<file path="config.mk">
export PLATFORM = asap7
export DESIGN_NAME = multi_phase_traffic_controller
export DESIGN_NICKNAME = d
export VERILOG_FILES = /design/src/rtl/multi_phase_traffic_controller.sv
export SDC_FILE = /design/constraint.sdc
export NUM_CORES = 1
export LEC_CHECK = 0
export ABC_AREA = 1
export CORE_UTILIZATION = 63
export CORNER = TC
export DETAILED_ROUTE_END_ITERATION = 10
export DONT_BUFFER_PORTS = 1
export GPL_ROUTABILITY_DRIVEN = 0
export PLACE_DENSITY_LB_ADDON = 0.05
export SETUP_SLACK_MARGIN = 20.0
export SYNTH_ARGS = -nofsm -noshare
export SYNTH_HDL_FRONTEND = slang
export SYNTH_SLANG_ARGS = --single-unit
</file>
<file path="constraint.sdc">
# times in ps, capacitances in fF
create_clock -name clk -period 325 [get_ports clk]
set_clock_uncertainty 10 [all_clocks]
set_input_delay 32.5 -clock clk [delete_from_list [all_inputs] [get_ports clk]]
set_output_delay 32.5 -clock clk [all_outputs]
set_load 5 [all_outputs]
</file>
<file path="src/rtl/multi_phase_traffic_controller.sv">
// multi_phase_traffic_controller: demand-actuated N-phase signal sequencer with round-robin service; TLC_FLASH_EN adds a flash mode
module multi_phase_traffic_controller #(
  parameter int NUM_PHASES  = 4,
  parameter int CNT_W       = 16,
  parameter int GREEN_MIN   = 1000,
  parameter int GREEN_MAX   = 3000,
  parameter int YELLOW_TIME = 500,
  parameter int ALLRED_TIME = 100,
  parameter int FLASH_HALF  = 250,
  localparam int AW = NUM_PHASES > 2 ? $clog2(NUM_PHASES) : 1
) (
  input  logic                  clk,
  input  logic                  rst,
`ifdef TLC_FLASH_EN
  input  logic                  flash_req,
`endif
  input  logic [NUM_PHASES-1:0] demand,
  output logic [NUM_PHASES-1:0] phase_red,
  output logic [NUM_PHASES-1:0] phase_yellow,
  output logic [NUM_PHASES-1:0] phase_green,
  output logic [AW-1:0]         active_phase,
  output logic [NUM_PHASES-1:0] pending
);
  typedef enum logic [1:0] {
    S_GREEN  = 2'd0,
    S_YELLOW = 2'd1,
`ifdef TLC_FLASH_EN
    S_FLASH  = 2'd3,
`endif
    S_ALLRED = 2'd2
  } state_t;
  localparam logic [CNT_W-1:0] GMIN1 = CNT_W'(GREEN_MIN - 1);
  localparam logic [CNT_W-1:0] GMAX1 = CNT_W'(GREEN_MAX - 1);
  localparam logic [CNT_W-1:0] YEL1  = CNT_W'(YELLOW_TIME - 1);
  localparam logic [CNT_W-1:0] AR1   = CNT_W'(ALLRED_TIME - 1);
  localparam logic [CNT_W-1:0] FH1   = CNT_W'(FLASH_HALF - 1);
  state_t                r_state, w_state_nxt;
  logic [CNT_W-1:0]      r_cnt, w_cnt_nxt;
  logic [AW-1:0]         r_active, w_active_nxt, w_rr, w_idx;
  logic [NUM_PHASES-1:0] r_pending, w_pend_nxt, w_oh, w_set, w_clr, w_g, w_y;
  logic                  w_flash, w_fexit, w_flash_on;
`ifdef TLC_FLASH_EN
  logic r_flash_on, r_fexit;
  assign w_flash    = r_state == S_FLASH;
  assign w_fexit    = r_fexit;
  assign w_flash_on = r_flash_on;
  always_ff @(posedge clk or posedge rst)
    if (rst) begin
      r_flash_on <= 1'b1;
      r_fexit    <= 1'b0;
    end else begin
      r_flash_on <= !w_flash ? 1'b1 : (r_cnt == FH1 ? ~r_flash_on : r_flash_on);
      r_fexit    <= w_flash ? 1'b1 : (r_state == S_ALLRED ? r_fexit : 1'b0);
    end
`else
  assign w_flash    = 1'b0;
  assign w_fexit    = 1'b0;
  assign w_flash_on = 1'b0;
`endif
  always_comb begin
    w_oh = NUM_PHASES'(1) << r_active;
    w_rr = r_active;
    w_idx = r_active;
    // descending search so the nearest pending phase after the active one wins
    for (int k = NUM_PHASES; k > 0; k--) begin
      w_idx = AW'((int'(r_active) + k) % NUM_PHASES);
      if (r_pending[w_idx]) w_rr = w_idx;
    end
    w_state_nxt = r_state;
    w_active_nxt = r_active;
    case (r_state)
      S_GREEN:  if (r_cnt >= GMIN1 && |(r_pending & ~w_oh) && (r_cnt == GMAX1 || !demand[r_active]))
                  w_state_nxt = S_YELLOW;
      S_YELLOW: if (r_cnt == YEL1) w_state_nxt = S_ALLRED;
      S_ALLRED: if (r_cnt == AR1) begin
                  w_state_nxt = S_GREEN;
                  w_active_nxt = w_fexit ? '0 : w_rr;
                end
`ifdef TLC_FLASH_EN
      S_FLASH:  if (!flash_req) w_state_nxt = S_ALLRED;
`endif
      default:  w_state_nxt = S_ALLRED;
    endcase
`ifdef TLC_FLASH_EN
    if (flash_req) w_state_nxt = S_FLASH;
`endif
    w_set = demand & ~(r_state == S_GREEN ? w_oh : '0);
    w_clr = (w_state_nxt == S_GREEN && r_state != S_GREEN) ? NUM_PHASES'(1) << w_active_nxt : '0;
    w_pend_nxt = w_flash ? r_pending : (r_pending | w_set) & ~w_clr;
    w_cnt_nxt = w_state_nxt != r_state ? '0 :
                (r_state == S_GREEN && r_cnt == GMAX1) ? r_cnt :
                (w_flash && r_cnt == FH1) ? '0 : r_cnt + 1'b1;
  end
  always_ff @(posedge clk or posedge rst)
    if (rst) begin
      r_state   <= S_GREEN;
      r_cnt     <= '0;
      r_active  <= '0;
      r_pending <= '0;
    end else begin
      r_state   <= w_state_nxt;
      r_cnt     <= w_cnt_nxt;
      r_active  <= w_active_nxt;
      r_pending <= w_pend_nxt;
    end
  always_comb begin
    w_g = r_state == S_GREEN ? w_oh : '0;
    w_y = r_state == S_YELLOW ? w_oh : (w_flash ? {NUM_PHASES{w_flash_on}} : '0);
  end
  assign phase_green  = w_g;
  assign phase_yellow = w_y;
  assign phase_red    = w_flash ? '0 : ~(w_g | w_y);
  assign active_phase = r_active;
  assign pending      = r_pending;
endmodule
</file>
### Yosys cells after proc, flatten, opt, wreduce, memory -nomap -nowiden

Index checks and enable logic that the tools add are counted.

| word-level totals | value |
|---|---|
| register bits after elaboration | 24 |
| bits in latches | 0 |
| RAM bits | 0 |
| ROM bits | 0 |
| bits of input ports | 6 |
| word-level logic and storage cells | 68 |
| memories | 0 |

| cells by class | value |
|---|---|
| $add $sub $neg | 5 |
| multiply operators | 0 |
| divide/modulo/power cells | 0 |
| $lt $le $gt $ge | 6 |
| equality and inequality tests | 7 |
| shift-type cells | 2 |
| muxes and demuxes | 25 |
| bitwise gates (word level) | 9 |
| reduce and logical (&&, ||, !) cells | 10 |

Operators with widths:

| operator | number |
|---|---|
| 2-to-1 mux 16 bit | 2 |
| 2-to-1 mux 2 bit | 9 |
| adder 16 x 1 -> 16 bit (second input constant) | 1 |
| equality test 16 x 12 -> 1 bit (second input constant) | 1 |
| equality test 16 x 7 -> 1 bit (second input constant) | 1 |
| equality test 16 x 9 -> 1 bit (second input constant) | 1 |
| >= comparator 16 x 10 -> 1 bit (second input constant) | 1 |
| NOT 4 bit | 4 |
| less-than comparator 2 x 3 -> 1 bit (second input constant) | 5 |
| AND 4 bit | 3 |
| 2-to-1 mux 4 bit | 3 |
| binary-select mux 1 bit (select 2 bit) | 5 |
| bitwise OR 4 bit | 2 |
| << shifter 1 x 2 -> 4 bit (first input constant) | 2 |
| one-hot mux 2 bit (3 select lines) | 1 |
| 2-to-1 mux 1 bit | 5 |
| adder 2 x 1 -> 2 bit (second input constant) | 2 |
| adder 2 bit (second input constant) | 2 |
| logical AND 1 bit | 4 |
| zero test 2 bit | 2 |
| OR reduction 4 bit | 1 |
| equality test 2 x 1 -> 1 bit (second input constant) | 1 |
| equality test 2 bit (second input constant) | 1 |
| != test 2 bit | 1 |
| 4 further kinds | 4 |

### Logic depth before layout (Yosys ltp)

Gate-level depths: netlist (run 1).

| depth | value |
|---|---|
| depth in word-level cells | 13 |
| mapped depth | 11 |
| depth with buffers taken out | 9 |

### Least setup slack after synthesis (run 1)

No wires, ideal clock.

| path | value |
|---|---|
| kind | reg-to-reg |
| start point | reg r_active[0] (netlist: active_phase[0]) |
| end point | reg r_cnt[2] |
| setup time | 23.7 ps |
| arrival | 266.0 ps |
| required time | 291.3 ps |
| slack | 25.3 ps |
| cell stages (with the launch flop) | 12 |
| path buffers | 2 |
| clock period less this slack | 299.7 ps |
| cell sequence | DFFASRHQNx1 BUFx12f INVx13 NOR2x2 NOR2x2 NAND2x1 OAI21x1 NOR2x1 NAND2x2 NAND2x2 BUFx12f AOI21x1 |

| between the ends | value |
|---|---|
| word-level cells in the longest chain between the ends | 10 |
| elaborated cells on any way between the ends | 15 |

Ends and longest elaborated chain:

| element | line | RTL |
|---|---|---|
| start: declaration | 39 | `logic [AW-1:0] r_active, w_active_nxt, w_rr, w_idx;` |
| start signal: assignment | 103 | `r_active <= w_active_nxt;` |
| << shifter 1 x 2 -> 4 bit | 61 | `w_oh = NUM_PHASES'(1) << r_active;` |
| NOT 4 bit | 72 | `S_GREEN: if (r_cnt >= GMIN1 && \|(r_pending & ~w_oh) && (r_cnt == GMAX1 \|\| !demand[r_active]))` |
| AND 4 bit | 72 |  |
| OR reduction 4 bit | 72 |  |
| logical AND 1 bit | 72 |  |
| logical AND 1 bit (*) | 72 |  |
| 2-to-1 mux 2 bit (*) | 72 |  |
| one-hot mux 2 bit (3 select lines) (*) | 71 | `case (r_state)` |
| != test 2 bit (*) | 90 | `w_cnt_nxt = w_state_nxt != r_state ? '0 :` |
| != test 2 bit (no source line) or 2-to-1 mux 16 bit (tied branches) | - |  |
| end signal: assignment | 102 | `r_cnt <= w_cnt_nxt;` |
| end: declaration | 38 | `logic [CNT_W-1:0] r_cnt, w_cnt_nxt;` |

Mark *: on every way between the ends. The rest lies on a longest branch, timed or not. The select of a mux whose other input is x is not followed.
A chain may end at the register's enable or synchronous reset.

### Final worst setup path (run 1)

| path | value |
|---|---|
| start point | reg r_active[0] (netlist: active_phase[0]) |
| end point | reg r_pending[1] (netlist: pending[1]) |

| between the ends | value |
|---|---|
| word-level cells in the longest chain between the ends | 13 |
| elaborated cells on any way between the ends | 40 |

Ends and longest elaborated chain:

| element | line | RTL |
|---|---|---|
| adder 2 x 1 -> 2 bit | 66 | `w_idx = AW'((int'(r_active) + k) % NUM_PHASES);` |
| binary-select mux 1 bit (select 2 bit) | 67 | `if (r_pending[w_idx]) w_rr = w_idx;` |
| 2-to-1 mux 1 bit (implied by the code) | 67 |  |
| 2-to-1 mux 2 bit (4 in series) | 67 |  |
| 2-to-1 mux 2 bit | 75 | `S_ALLRED: if (r_cnt == AR1) begin` |
| 2-to-1 mux 2 bit (*) | 71 |  |
| net w_active_nxt[0] | 39 |  |
| << shifter 1 x 2 -> 4 bit (*) | 88 | `w_clr = (w_state_nxt == S_GREEN && r_state != S_GREEN) ? NUM_PHASES'(1) << w_active_nxt : '0;` |
| 2-to-1 mux 4 bit (*) | 88 |  |
| NOT 4 bit (*) | 89 | `w_pend_nxt = w_flash ? r_pending : (r_pending \| w_set) & ~w_clr;` |
| AND 4 bit (*) | 89 |  |
| net w_pend_nxt[1] | 40 | `logic [NUM_PHASES-1:0] r_pending, w_pend_nxt, w_oh, w_set, w_clr, w_g, w_y;` |
| end signal: assignment | 104 | `r_pending <= w_pend_nxt;` |
| end: declaration | 40 |  |

The timed path passes the listed nets; every way through them passes the cells marked *. The select of a mux whose other input is x is not followed.

==> results of run 1 <==
-- placed cells by master, fill, tap and decap left out, drive strengths merged, types with 6 or more instances in the layout --
cell / count
NOR3: 6
DFFASRHQN: 24
OAI21: 14
INV: 36
NAND3: 6
BUF: 40
NAND2: 25
XOR2: 10
OA21: 6
AND2: 12
AOI21: 14
NOR2: 42
TIEHI: 24
AND3: 16
-- critical path, cell delays in order (launching register included) --
cell and delay [ps]:
DFFASRHQNx1 72, BUFx6f 32, BUFx6f 22, XOR2x2 43, NOR2x1 18, NOR2x1 16
OAI21x1 20, AOI21x1 21, NOR2x2 19, AOI21x1 14
-- logic make-up (layout without fill, tap and decap cells) --
family / after synthesis / count (layout) / share of synthesized area (%)
flip-flops: 24 / 24 / 30.6
AO/OA/AOI/OAI: 36 / 36 / 13.8
other: 1 / 24 / 0.147
XOR/XNOR: 12 / 12 / 6.46
buffers and inverters: 40 / 76 / 9.35
AND/OR/NAND/NOR: 113 / 113 / 39.7
-- registers in the layout (all words and copies together) (netlist names) --
signal,flops
r_cnt,16
r_state,2
pending,4
active_phase,2
-- per-layer routing --
metal,track usage (%),up-vias,wire length [um]
M1,-,800,-
M2,16.1,1102,180
M3,19.7,71,304
M4,2.06,14,37
M5,1.99,0,12
M6,0,0,0
M7,0,-,0
-- power groups by stage --
stage	combinational [W]	sequential, W	clock, W
4_1_cts	0.00000571	0.0000559	0.0000463
5_1_grt	0.00000678	0.0000559	0.0000486
6_report	0.00000633	0.0000559	0.0000468
3_3_place_gp	0.00000462	0.0000581	0
3_5_place_dp	0.00000462	0.0000581	0
2_1_floorplan	0.00000423	0.0000581	0
-- final cells by class --
| type | instances | area (um2) |
|---|---|---|
| Clock buffer | 4 | 0.394 |
| Timing Repair inverter | 1 | 0.117 |
| Timing Repair Buffer | 36 | 3.51 |
| Tie cell | 24 | 1.05 |
| Fill cell | 266 | 10.2 |
| Sequential cell | 24 | 9.10 |
| Multi-Input combinational cell | 161 | 18.3 |
| Tap cell | 50 | 1.46 |
| Inverter | 35 | 1.79 |
-- worst max-delay path by stage --
stage                         startpoint                    to  slack, ps  depth (start not counted)
6_report       active_phase[0]$_DFF_PP0_  pending[1]$_DFF_PP0_         19                          9
5_1_grt        active_phase[0]$_DFF_PP0_  r_cnt[7]$_DFFE_PP0P_         14                         11
4_1_cts        active_phase[0]$_DFF_PP0_  pending[3]$_DFF_PP0_         17                          9
3_5_place_dp   active_phase[0]$_DFF_PP0_  r_cnt[2]$_DFFE_PP0P_          9                         11
3_3_place_gp   active_phase[0]$_DFF_PP0_  r_cnt[2]$_DFFE_PP0P_         11                         11
2_1_floorplan  active_phase[0]$_DFF_PP0_  r_cnt[2]$_DFFE_PP0P_         25                         11
-- metrics by stage --
stage	setup slack [ps]	cells	area, um2
finish	19.1	335	35.7
global route	13.7	335	35.7
floorplan	25.3	249	30.8
detailed placement	8.67	306	32.4
global placement	11.0	306	32.4
CTS	16.6	322	34.0
-- timing repair --
action / CTS / global route
pin swaps: 0 / 17
resized for setup: 2 / 7
hold endpoints to repair: 4 / 2
endpoints found under the setup margin: 16 / 20
setup buffers: 7 / 9
cloned: 0 / 2
hold buffers: 5 / 2
==> results.py, run 1 <==
metrics = {
    "layout": {
        "final_core_util_pct": 77.7,
        "n_antenna_cell": 0,
        "area_growth_pct": 19.9,
        "nets": 292,
        "drive_gt1_share_pct": 34.4,
    },
    "power": {
        "power.internal_w": 0.0000773,
        "p_comb_share_pct": 5.8,
        "seqPwrFrac_pct": 51.3,
        "p_switching_w": 0.0000317,
        "power-per-cell-area_nw_per_um2": 3050,
        "p_leak_nw": 36.6,
        "finalPower_w": 0.000109,
        "p_sw_share_pct": 29.1,
        "clock_power_share_pct": 42.9,
        "peakVddDrop_v": 0.00129,
    },
    "timing": {
        "finalHoldViolCount": 0,
        "final.period_utilization_pct": 94.1,
        "max-slew-margin-rel_pct": 34.9,
        "period_needed_ps": 306,
        "maxSlewViolCount": 0,
        "fmax_mhz": 3270,
        "holdWs_ps": 1.33,
        "setup_viol": 0,
        "tightest_slew_ps": 208,
        "fin_tns_setup_ps": 0,
        "rsz0062_at_grt": "true",
    },
    "critical_path": {
        "cp.arrival_ps": 329,
        "worstSetupStartpointType": "flop",
        "reg2reg_slack_ps": 19,
        "rr_endpoint": "pending[1]$_DFF_PP0_",
        "timing.rr.start": "active_phase[0]$_DFF_PP0_",
        "end_kind": "flop",
        "cp.required_ps": 348,
        "cp_max_fo": 7,
        "worstRegToRegCells": 9,
        "timing_worst_setup_path_type": "reg2reg",
    },
    "synth": {
        "synth_top_area_cell": "DFFASRHQNx1",
        "ys_ff_latch": 24,
        "synth_top_area_share_pct": 30.6,
        "synthArstFlopShare_pct": 100,
        "synth_cells": 226,
        "synth_flop_cell": "DFFASRHQNx1",
        "syn_avg_cell_area_um2": 0.132,
        "ys_seq_area_share_pct": 30.6,
        "yosysWarnings": 1,
        "syn_area_um2": 29.8,
        "yosys-top-cells-count": "INVx1 (30), NOR2x1 (29), DFFASRHQNx1 (24), NAND2x1 (23), AND3x1 (16)",
        "ys_top_cells_by_area": "DFFASRHQNx1 (31%), NOR2x1 (8.5%), NAND2x1 (6.8%)",
        "synth_cell_type_count": 29,
        "yosysMostFrequentCell": "INVx1",
    },
    "floorplan": {
        "chipWidth_um": 8.87,
        "core_um2": 45.9,
        "die_area_um2": 78.7,
        "die_h_um": 8.87,
        "start_util_pct": 64.8,
        "io_pins": 24,
        "num_rows": 25,
    },
    "grt": {
        "grt_pass1_wl_um": 835,
        "track_usage_pct": 8.33,
        "grt_max_degree": 25,
        "grt_overflow": 0,
        "grt_pass1_vias": 1896,
    },
    "route": {
        "drtAntennaViolNets": 0,
        "routedWlPerCell_um": 1.59,
        "first_iter_violations": 35,
        "num_vias": 1987,
        "drtPass1Iterations": 2,
        "avgViaCountPerCell": 5.93,
        "routed_wirelength_um": 534,
        "drc_errors": 0,
    },
    "outcome": {
        "status": "completed",
    },
    "clock_network": {
        "cts.sinks": 24,
        "clkTransAtPathRegs_ps": 42,
        "cts-htree-levels": 1,
        "clkLatencyLatePin_ps": 50,
        "numCtsBuffers": 3,
        "cts_max_path_buffers": 2,
        "cts_tree": "done",
        "root_buffer": "BUFx2",
    },
    "worst_hold_path": {
        "min_to": "pending[3]$_DFF_PP0_",
        "hold_start": "demand[3]",
        "whs_path_depth": 4,
        "hold_path.class": "in2reg",
    },
    "placement": {
        "dpl.hpwl_um": 402,
        "io_buffers": 0,
    },
    "run": {
        "maxCapViolations": 0,
    },
}
No activity file was read; power rests on OpenSTA's default activity.
==> inputs of run 2 (changes only) <==
--- a/config.mk
+++ b/config.mk
@@ -6,11 +6,12 @@
 export NUM_CORES = 1
 export LEC_CHECK = 0
 export ABC_AREA = 1
-export CORE_UTILIZATION = 63
+export CORE_UTILIZATION = 35
 export CORNER = TC
 export DETAILED_ROUTE_END_ITERATION = 10
 export DONT_BUFFER_PORTS = 1
 export GPL_ROUTABILITY_DRIVEN = 0
+export GPL_TIMING_DRIVEN = 0
 export PLACE_DENSITY_LB_ADDON = 0.05
 export SETUP_SLACK_MARGIN = 20.0
 export SYNTH_ARGS = -nofsm -noshare
==> results.py, run 2 (synthesis gave the netlist of run 1 again) <==
metrics = {
    "outcome": {
        "status": "completed",
    },
    "floorplan": {
        "num_rows": 33,
        "die_area_um2": 126,
        "io_pins": 24,
        "die_h_um": 11.2,
        "core_um2": 81.8,
        "start_util_pct": 36.4,
        "chipWidth_um": 11.2,
    },
    "critical_path": {
        "end_kind": "flop",
        "crit_start": "active_phase[0]$_DFF_PP0_",
        "cp.required_ps": 355,
        "worstSetupStartpointType": "flop",
        "timing.rr.start": "active_phase[0]$_DFF_PP0_",
        "cpPeakStageDelay_ps": 73,
        "cp.arrival_ps": 335,
        "cp_max_fo": 6,
        "cpMostUsedCell": "AOI21x1",
        "timing_worst_setup_path_type": "reg2reg",
        "cp_slowest_cell": "DFFASRHQNx1",
        "cp_cell_sequence": "BUFx12 > BUFx12f > XOR2x2 > NOR2x1 > AOI21x1 > OAI21x1 > NAND3x1 > INVx2 > AOI21x1",
    },
    "clock_network": {
        "clkTransAtPathRegs_ps": 46,
        "cts_tree": "done",
        "cts.sinks": 24,
        "cts-htree-levels": 1,
        "clkLatencyLatePin_ps": 52,
        "cts_max_path_buffers": 2,
        "numCtsBuffers": 3,
        "root_buffer": "BUFx2",
    },
    "layout": {
        "final_cell_mix": "INVx1 (30), NOR2x1 (29), DFFASRHQNx1 (24), TIEHIx1 (24), NAND2x1 (23)",
        "fillers": 443,
        "nets": 291,
        "drive_gt1_share_pct": 32.4,
        "largest-register": "r_cnt",
        "finalNonFillerCells": 350,
        "largest_register_ff_count": 16,
        "final_common_cell": "INVx1",
        "area_growth_pct": 20.2,
        "n_antenna_cell": 0,
    },
    "timing": {
        "setup_viol": 0,
        "tightest_slew_ps": 209,
        "period_needed_ps": 305,
        "rsz0062_at_grt": "true",
        "holdWs_ps": 0.883,
        "fmax_mhz": 3280,
        "max-slew-margin-rel_pct": 34.7,
        "finalHoldViolCount": 0,
        "final.period_utilization_pct": 93.7,
        "fin_tns_setup_ps": 0,
        "maxSlewViolCount": 0,
        "setup_slack_ps": 20.4,
    },
    "route": {
        "num_vias": 1973,
        "routed-wl-m3_um": 307,
        "avgViaCountPerCell": 5.64,
        "routedWlPerCell_um": 1.65,
        "drc_errors": 0,
        "routedLengthm2_um": 225,
        "routed_wirelength_um": 578,
        "drtAntennaViolNets": 0,
        "first_iter_violations": 20,
        "highest_layer": "M5",
        "drtPass1Iterations": 2,
        "wl_m4_um": 34,
    },
    "power": {
        "power-per-cell-area_nw_per_um2": 2850,
        "seqPwrFrac_pct": 54.8,
        "p_comb_share_pct": 6.2,
        "finalPower_w": 0.000102,
        "clock_power_share_pct": 38.9,
        "p_sw_share_pct": 32.8,
        "p_leak_nw": 36.4,
        "p_switching_w": 0.0000334,
        "power.internal_w": 0.0000684,
        "peakVddDrop_v": 0.00117,
    },
    "placement": {
        "dpl.hpwl_um": 432,
        "io_buffers": 0,
        "pre_cts_ws_ps": -1.32,
        "post-place-cells": 315,
    },
    "grt": {
        "grt_max_degree": 25,
        "track_usage_pct": 5.89,
        "grt_overflow": 0,
        "grt_pass1_vias": 1860,
        "grt_pass1_wl_um": 922,
    },
    "run": {
        "maxCapViolations": 0,
    },
    "worst_hold_path": {
        "hold_path.class": "in2async",
    },
}
-- run 2: power by group through the flow --
| stage | combinational, W | sequential (W) | clock, W |
|---|---|---|---|
| detailed placement | 0.00000479 | 0.0000581 | 0 |
| finish | 0.00000636 | 0.0000559 | 0.0000396 |
| global route | 0.00000693 | 0.0000558 | 0.0000440 |
| CTS | 0.00000644 | 0.0000558 | 0.0000418 |
| global placement | 0.00000475 | 0.0000581 | 0 |
| floorplan | 0.00000423 | 0.0000581 | 0 |
-- run 2: path summary, 6_finish.rpt --
path / slack (ps) / cells after the start / to
hold / removal: 0.9 / 1 / r_cnt[12]$_DFFE_PP0P_
setup / recovery: 20 / 9 / pending[2]$_DFF_PP0_
max in group asynchronous: 271 / 1 / r_cnt[14]$_DFFE_PP0P_
hold reg to reg: 57 / 1 / r_state[0]$_DFF_PP0_
setup reg to reg: 20 / 9 / pending[2]$_DFF_PP0_
min in group clk: 10 / 5 / pending[0]$_DFF_PP0_
-- run 2: final cells by class --
class	instances	area, um2	share of cell area, %
sequential	24	9.10	25.4
clock buffer	3	0.219	0.611
tie	24	1.05	2.93
multi-input combinational	161	17.9	50.0
timing repair buffer	31	2.73	7.62
inverter	35	1.81	5.05
buffer	5	0.991	2.77
tap	66	1.92	5.38
clock inverter	1	0.0729	0.204
-- run 2: stage by stage --
stage               util, %  area (um2)
floorplan                 -        30.8
global placement       40.0        32.7
detailed placement     40.0        32.7
CTS                    43.1        35.2
global route           43.8        35.8
finish                 43.8        35.8
-- run 2: critical path, delay by kind of cell, from the launching register on --
family | cells | cell delay, ps
buffers and inverters | 3 | 73
flip-flops | 1 | 73
AO/OA/AOI/OAI | 3 | 46
AND/OR/NAND/NOR | 2 | 44
XOR/XNOR | 1 | 42
-- run 2: what timing repair did --
item,in CTS,in global routing
endpoints found under the hold margin,4,0
hold buffers,8,0
setup buffers,15,6
resized for setup,5,1
endpoints found under the setup margin,14,22
gates cloned,2,0
pin swaps,7,10
-- run 2: metal layers --
| layer | up-vias | GRT usage (%) |
|---|---|---|
| M1 | 800 | - |
| M2 | 1104 | 12.7 |
| M3 | 55 | 13.2 |
| M4 | 14 | 1.32 |
| M5 | 0 | 1.07 |
| M6 | 0 | 0 |
| M7 | - | 0 |
==> inputs of run 3 (changes only) <==
--- a/config.mk
+++ b/config.mk
@@ -6,6 +6,8 @@
 export NUM_CORES = 1
 export LEC_CHECK = 0
 export ABC_AREA = 1
+export CELL_PAD_IN_SITES_DETAIL_PLACEMENT = 0
+export CELL_PAD_IN_SITES_GLOBAL_PLACEMENT = 1
 export CORE_UTILIZATION = 35
 export CORNER = TC
 export DETAILED_ROUTE_END_ITERATION = 10
@@ -17,3 +19,4 @@
 export SYNTH_ARGS = -nofsm -noshare
 export SYNTH_HDL_FRONTEND = slang
 export SYNTH_SLANG_ARGS = --single-unit
+export TNS_END_PERCENT = 100
==> results.py, run 3 (synthesis gave the netlist of run 1 again) <==
metrics = {
    "floorplan": {
        "io_pins": 24,
        "chipWidth_um": 11.2,
        "start_util_pct": 36.4,
        "die_area_um2": 126,
        "core_um2": 81.8,
        "die_h_um": 11.2,
        "num_rows": 33,
    },
    "timing": {
        "maxSlewViolCount": 0,
        "final.period_utilization_pct": 94.6,
        "max-slew-margin-rel_pct": 33.4,
        "fin_tns_setup_ps": 0,
        "finalHoldViolCount": 5,
        "holdWs_ps": -2.59,
        "setup_viol": 0,
        "period_needed_ps": 307,
        "setup_slack_ps": 17.7,
        "fmax_mhz": 3250,
        "tightest_slew_ps": 213,
        "rsz0062_at_grt": "true",
    },
    "clock_network": {
        "numCtsBuffers": 3,
        "cts_tree": "done",
        "cts.sinks": 24,
        "cts-htree-levels": 1,
        "cts_max_path_buffers": 2,
        "clkLatencyLatePin_ps": 52,
        "clkTransAtPathRegs_ps": 47,
        "root_buffer": "BUFx2",
    },
    "route": {
        "routed_wirelength_um": 581,
        "highest_layer": "M5",
        "routed-wl-m3_um": 308,
        "drc_errors": 0,
        "drtAntennaViolNets": 0,
        "routedLengthm2_um": 227,
        "first_iter_violations": 19,
        "num_vias": 1949,
        "routedWlPerCell_um": 1.67,
        "wl_m4_um": 33,
        "avgViaCountPerCell": 5.62,
        "drtPass1Iterations": 2,
    },
    "critical_path": {
        "reg2reg_slack_ps": 18,
        "timing_worst_setup_path_type": "reg2reg",
        "timing.rr.start": "active_phase[0]$_DFF_PP0_",
        "rr_endpoint": "r_cnt[2]$_DFFE_PP0P_",
        "worstRegToRegCells": 10,
        "worstSetupStartpointType": "flop",
        "cp.arrival_ps": 331,
        "cp.required_ps": 349,
        "crit_path_end": "r_cnt[2]$_DFFE_PP0P_",
        "end_kind": "flop",
        "cp_max_fo": 6,
        "crit_start": "active_phase[0]$_DFF_PP0_",
    },
    "layout": {
        "fillers": 476,
        "largest_register_ff_count": 16,
        "largest-register": "r_cnt",
        "final_common_cell": "INVx1",
        "drive_gt1_share_pct": 32.4,
        "nets": 288,
        "area_growth_pct": 19.6,
        "ff_latch_area_um2": 9.10,
        "final_cell_mix": "INVx1 (30), NOR2x1 (28), DFFASRHQNx1 (24), TIEHIx1 (24), NAND2x1 (22)",
        "n_antenna_cell": 0,
        "multi_input_area_um2": 18.0,
        "final_core_util_pct": 43.5,
    },
    "placement": {
        "io_buffers": 0,
        "pre_cts_ws_ps": -2.35,
        "dpl.hpwl_um": 442,
    },
    "worst_hold_path": {
        "hold_path.class": "in2async",
    },
    "run": {
        "maxCapViolations": 0,
    },
    "outcome": {
        "status": "finished, violations left",
        "violations": "hold timing",
    },
    "power": {
        "power-per-cell-area_nw_per_um2": 2850,
        "p_leak_nw": 35.8,
        "finalPower_w": 0.000101,
        "peakVddDrop_v": 0.00119,
    },
    "grt": {
        "grt_pass1_wl_um": 939,
        "grt_pass1_vias": 1925,
        "grt_overflow": 0,
        "track_usage_pct": 5.98,
        "grt_max_degree": 25,
    },
}
-- run 3: where the power goes --
group	leakage, nW	switching [W]	internal [W]
logic	31.6	0.00000471	0.00000160
registers	3.93	0	0.0000559
clock network	0.281	0.0000282	0.0000109
-- run 3: worst min-delay path by stage --
stage | endpoint | slack, ps | depth (start not counted)
2_1_floorplan | pending[0]$_DFF_PP0_ | 42 | 3
3_3_place_gp | pending[0]$_DFF_PP0_ | 43 | 3
3_5_place_dp | pending[3]$_DFF_PP0_ | 43 | 3
4_1_cts | pending[3]$_DFF_PP0_ | 0.9 | 1
5_1_grt | pending[3]$_DFF_PP0_ | 1 | 1
6_report | pending[3]$_DFF_PP0_ | -3 | 1
-- run 3: cell type report --
type	instances	share of cell area (%)
plain buffers	5	2.70
clock buffers	3	0.614
clock inverters	1	0.205
inverters	35	5.08
multi-input cells	161	50.4
flip-flops and latches	24	25.5
well taps	66	5.40
tie cells	24	2.95
repair buffers	27	6.75
repair inverters	1	0.327
-- run 3: what timing repair did --
action	4_1_cts	5_1_grt
hold buffers	8	0
gates cloned	2	1
endpoints found under the hold margin	4	0
setup buffers	12	5
setup endpoints to repair	14	22
gates resized for setup	4	1
pin swaps	10	16
-- run 3: metal layers --
layer,GRT usage [%],up-vias
M1,-,794
M2,12.5,1095
M3,13.3,48
M4,1.55,12
M5,1.41,0
M6,0,0
M7,0,-
-- run 3: worst max-delay path, cell delays in order (launching register included) --
cell and delay (ps):
DFFASRHQNx1 74, BUFx12 37, INVx13 13, AND3x1 27
NOR2x1 13, NAND2x1 18, OAI21x1 17, NAND2x2 19
NAND2x2 17, BUFx12f 25, AOI21x1 13
-- run 3: through the flow --
step           std cells  instance area (um2)
3_5_place_dp         315                 32.7
6_report             347                 35.6
4_1_cts              341                 35.0
3_3_place_gp         315                 32.7
5_1_grt              347                 35.6
2_1_floorplan        249                 30.8
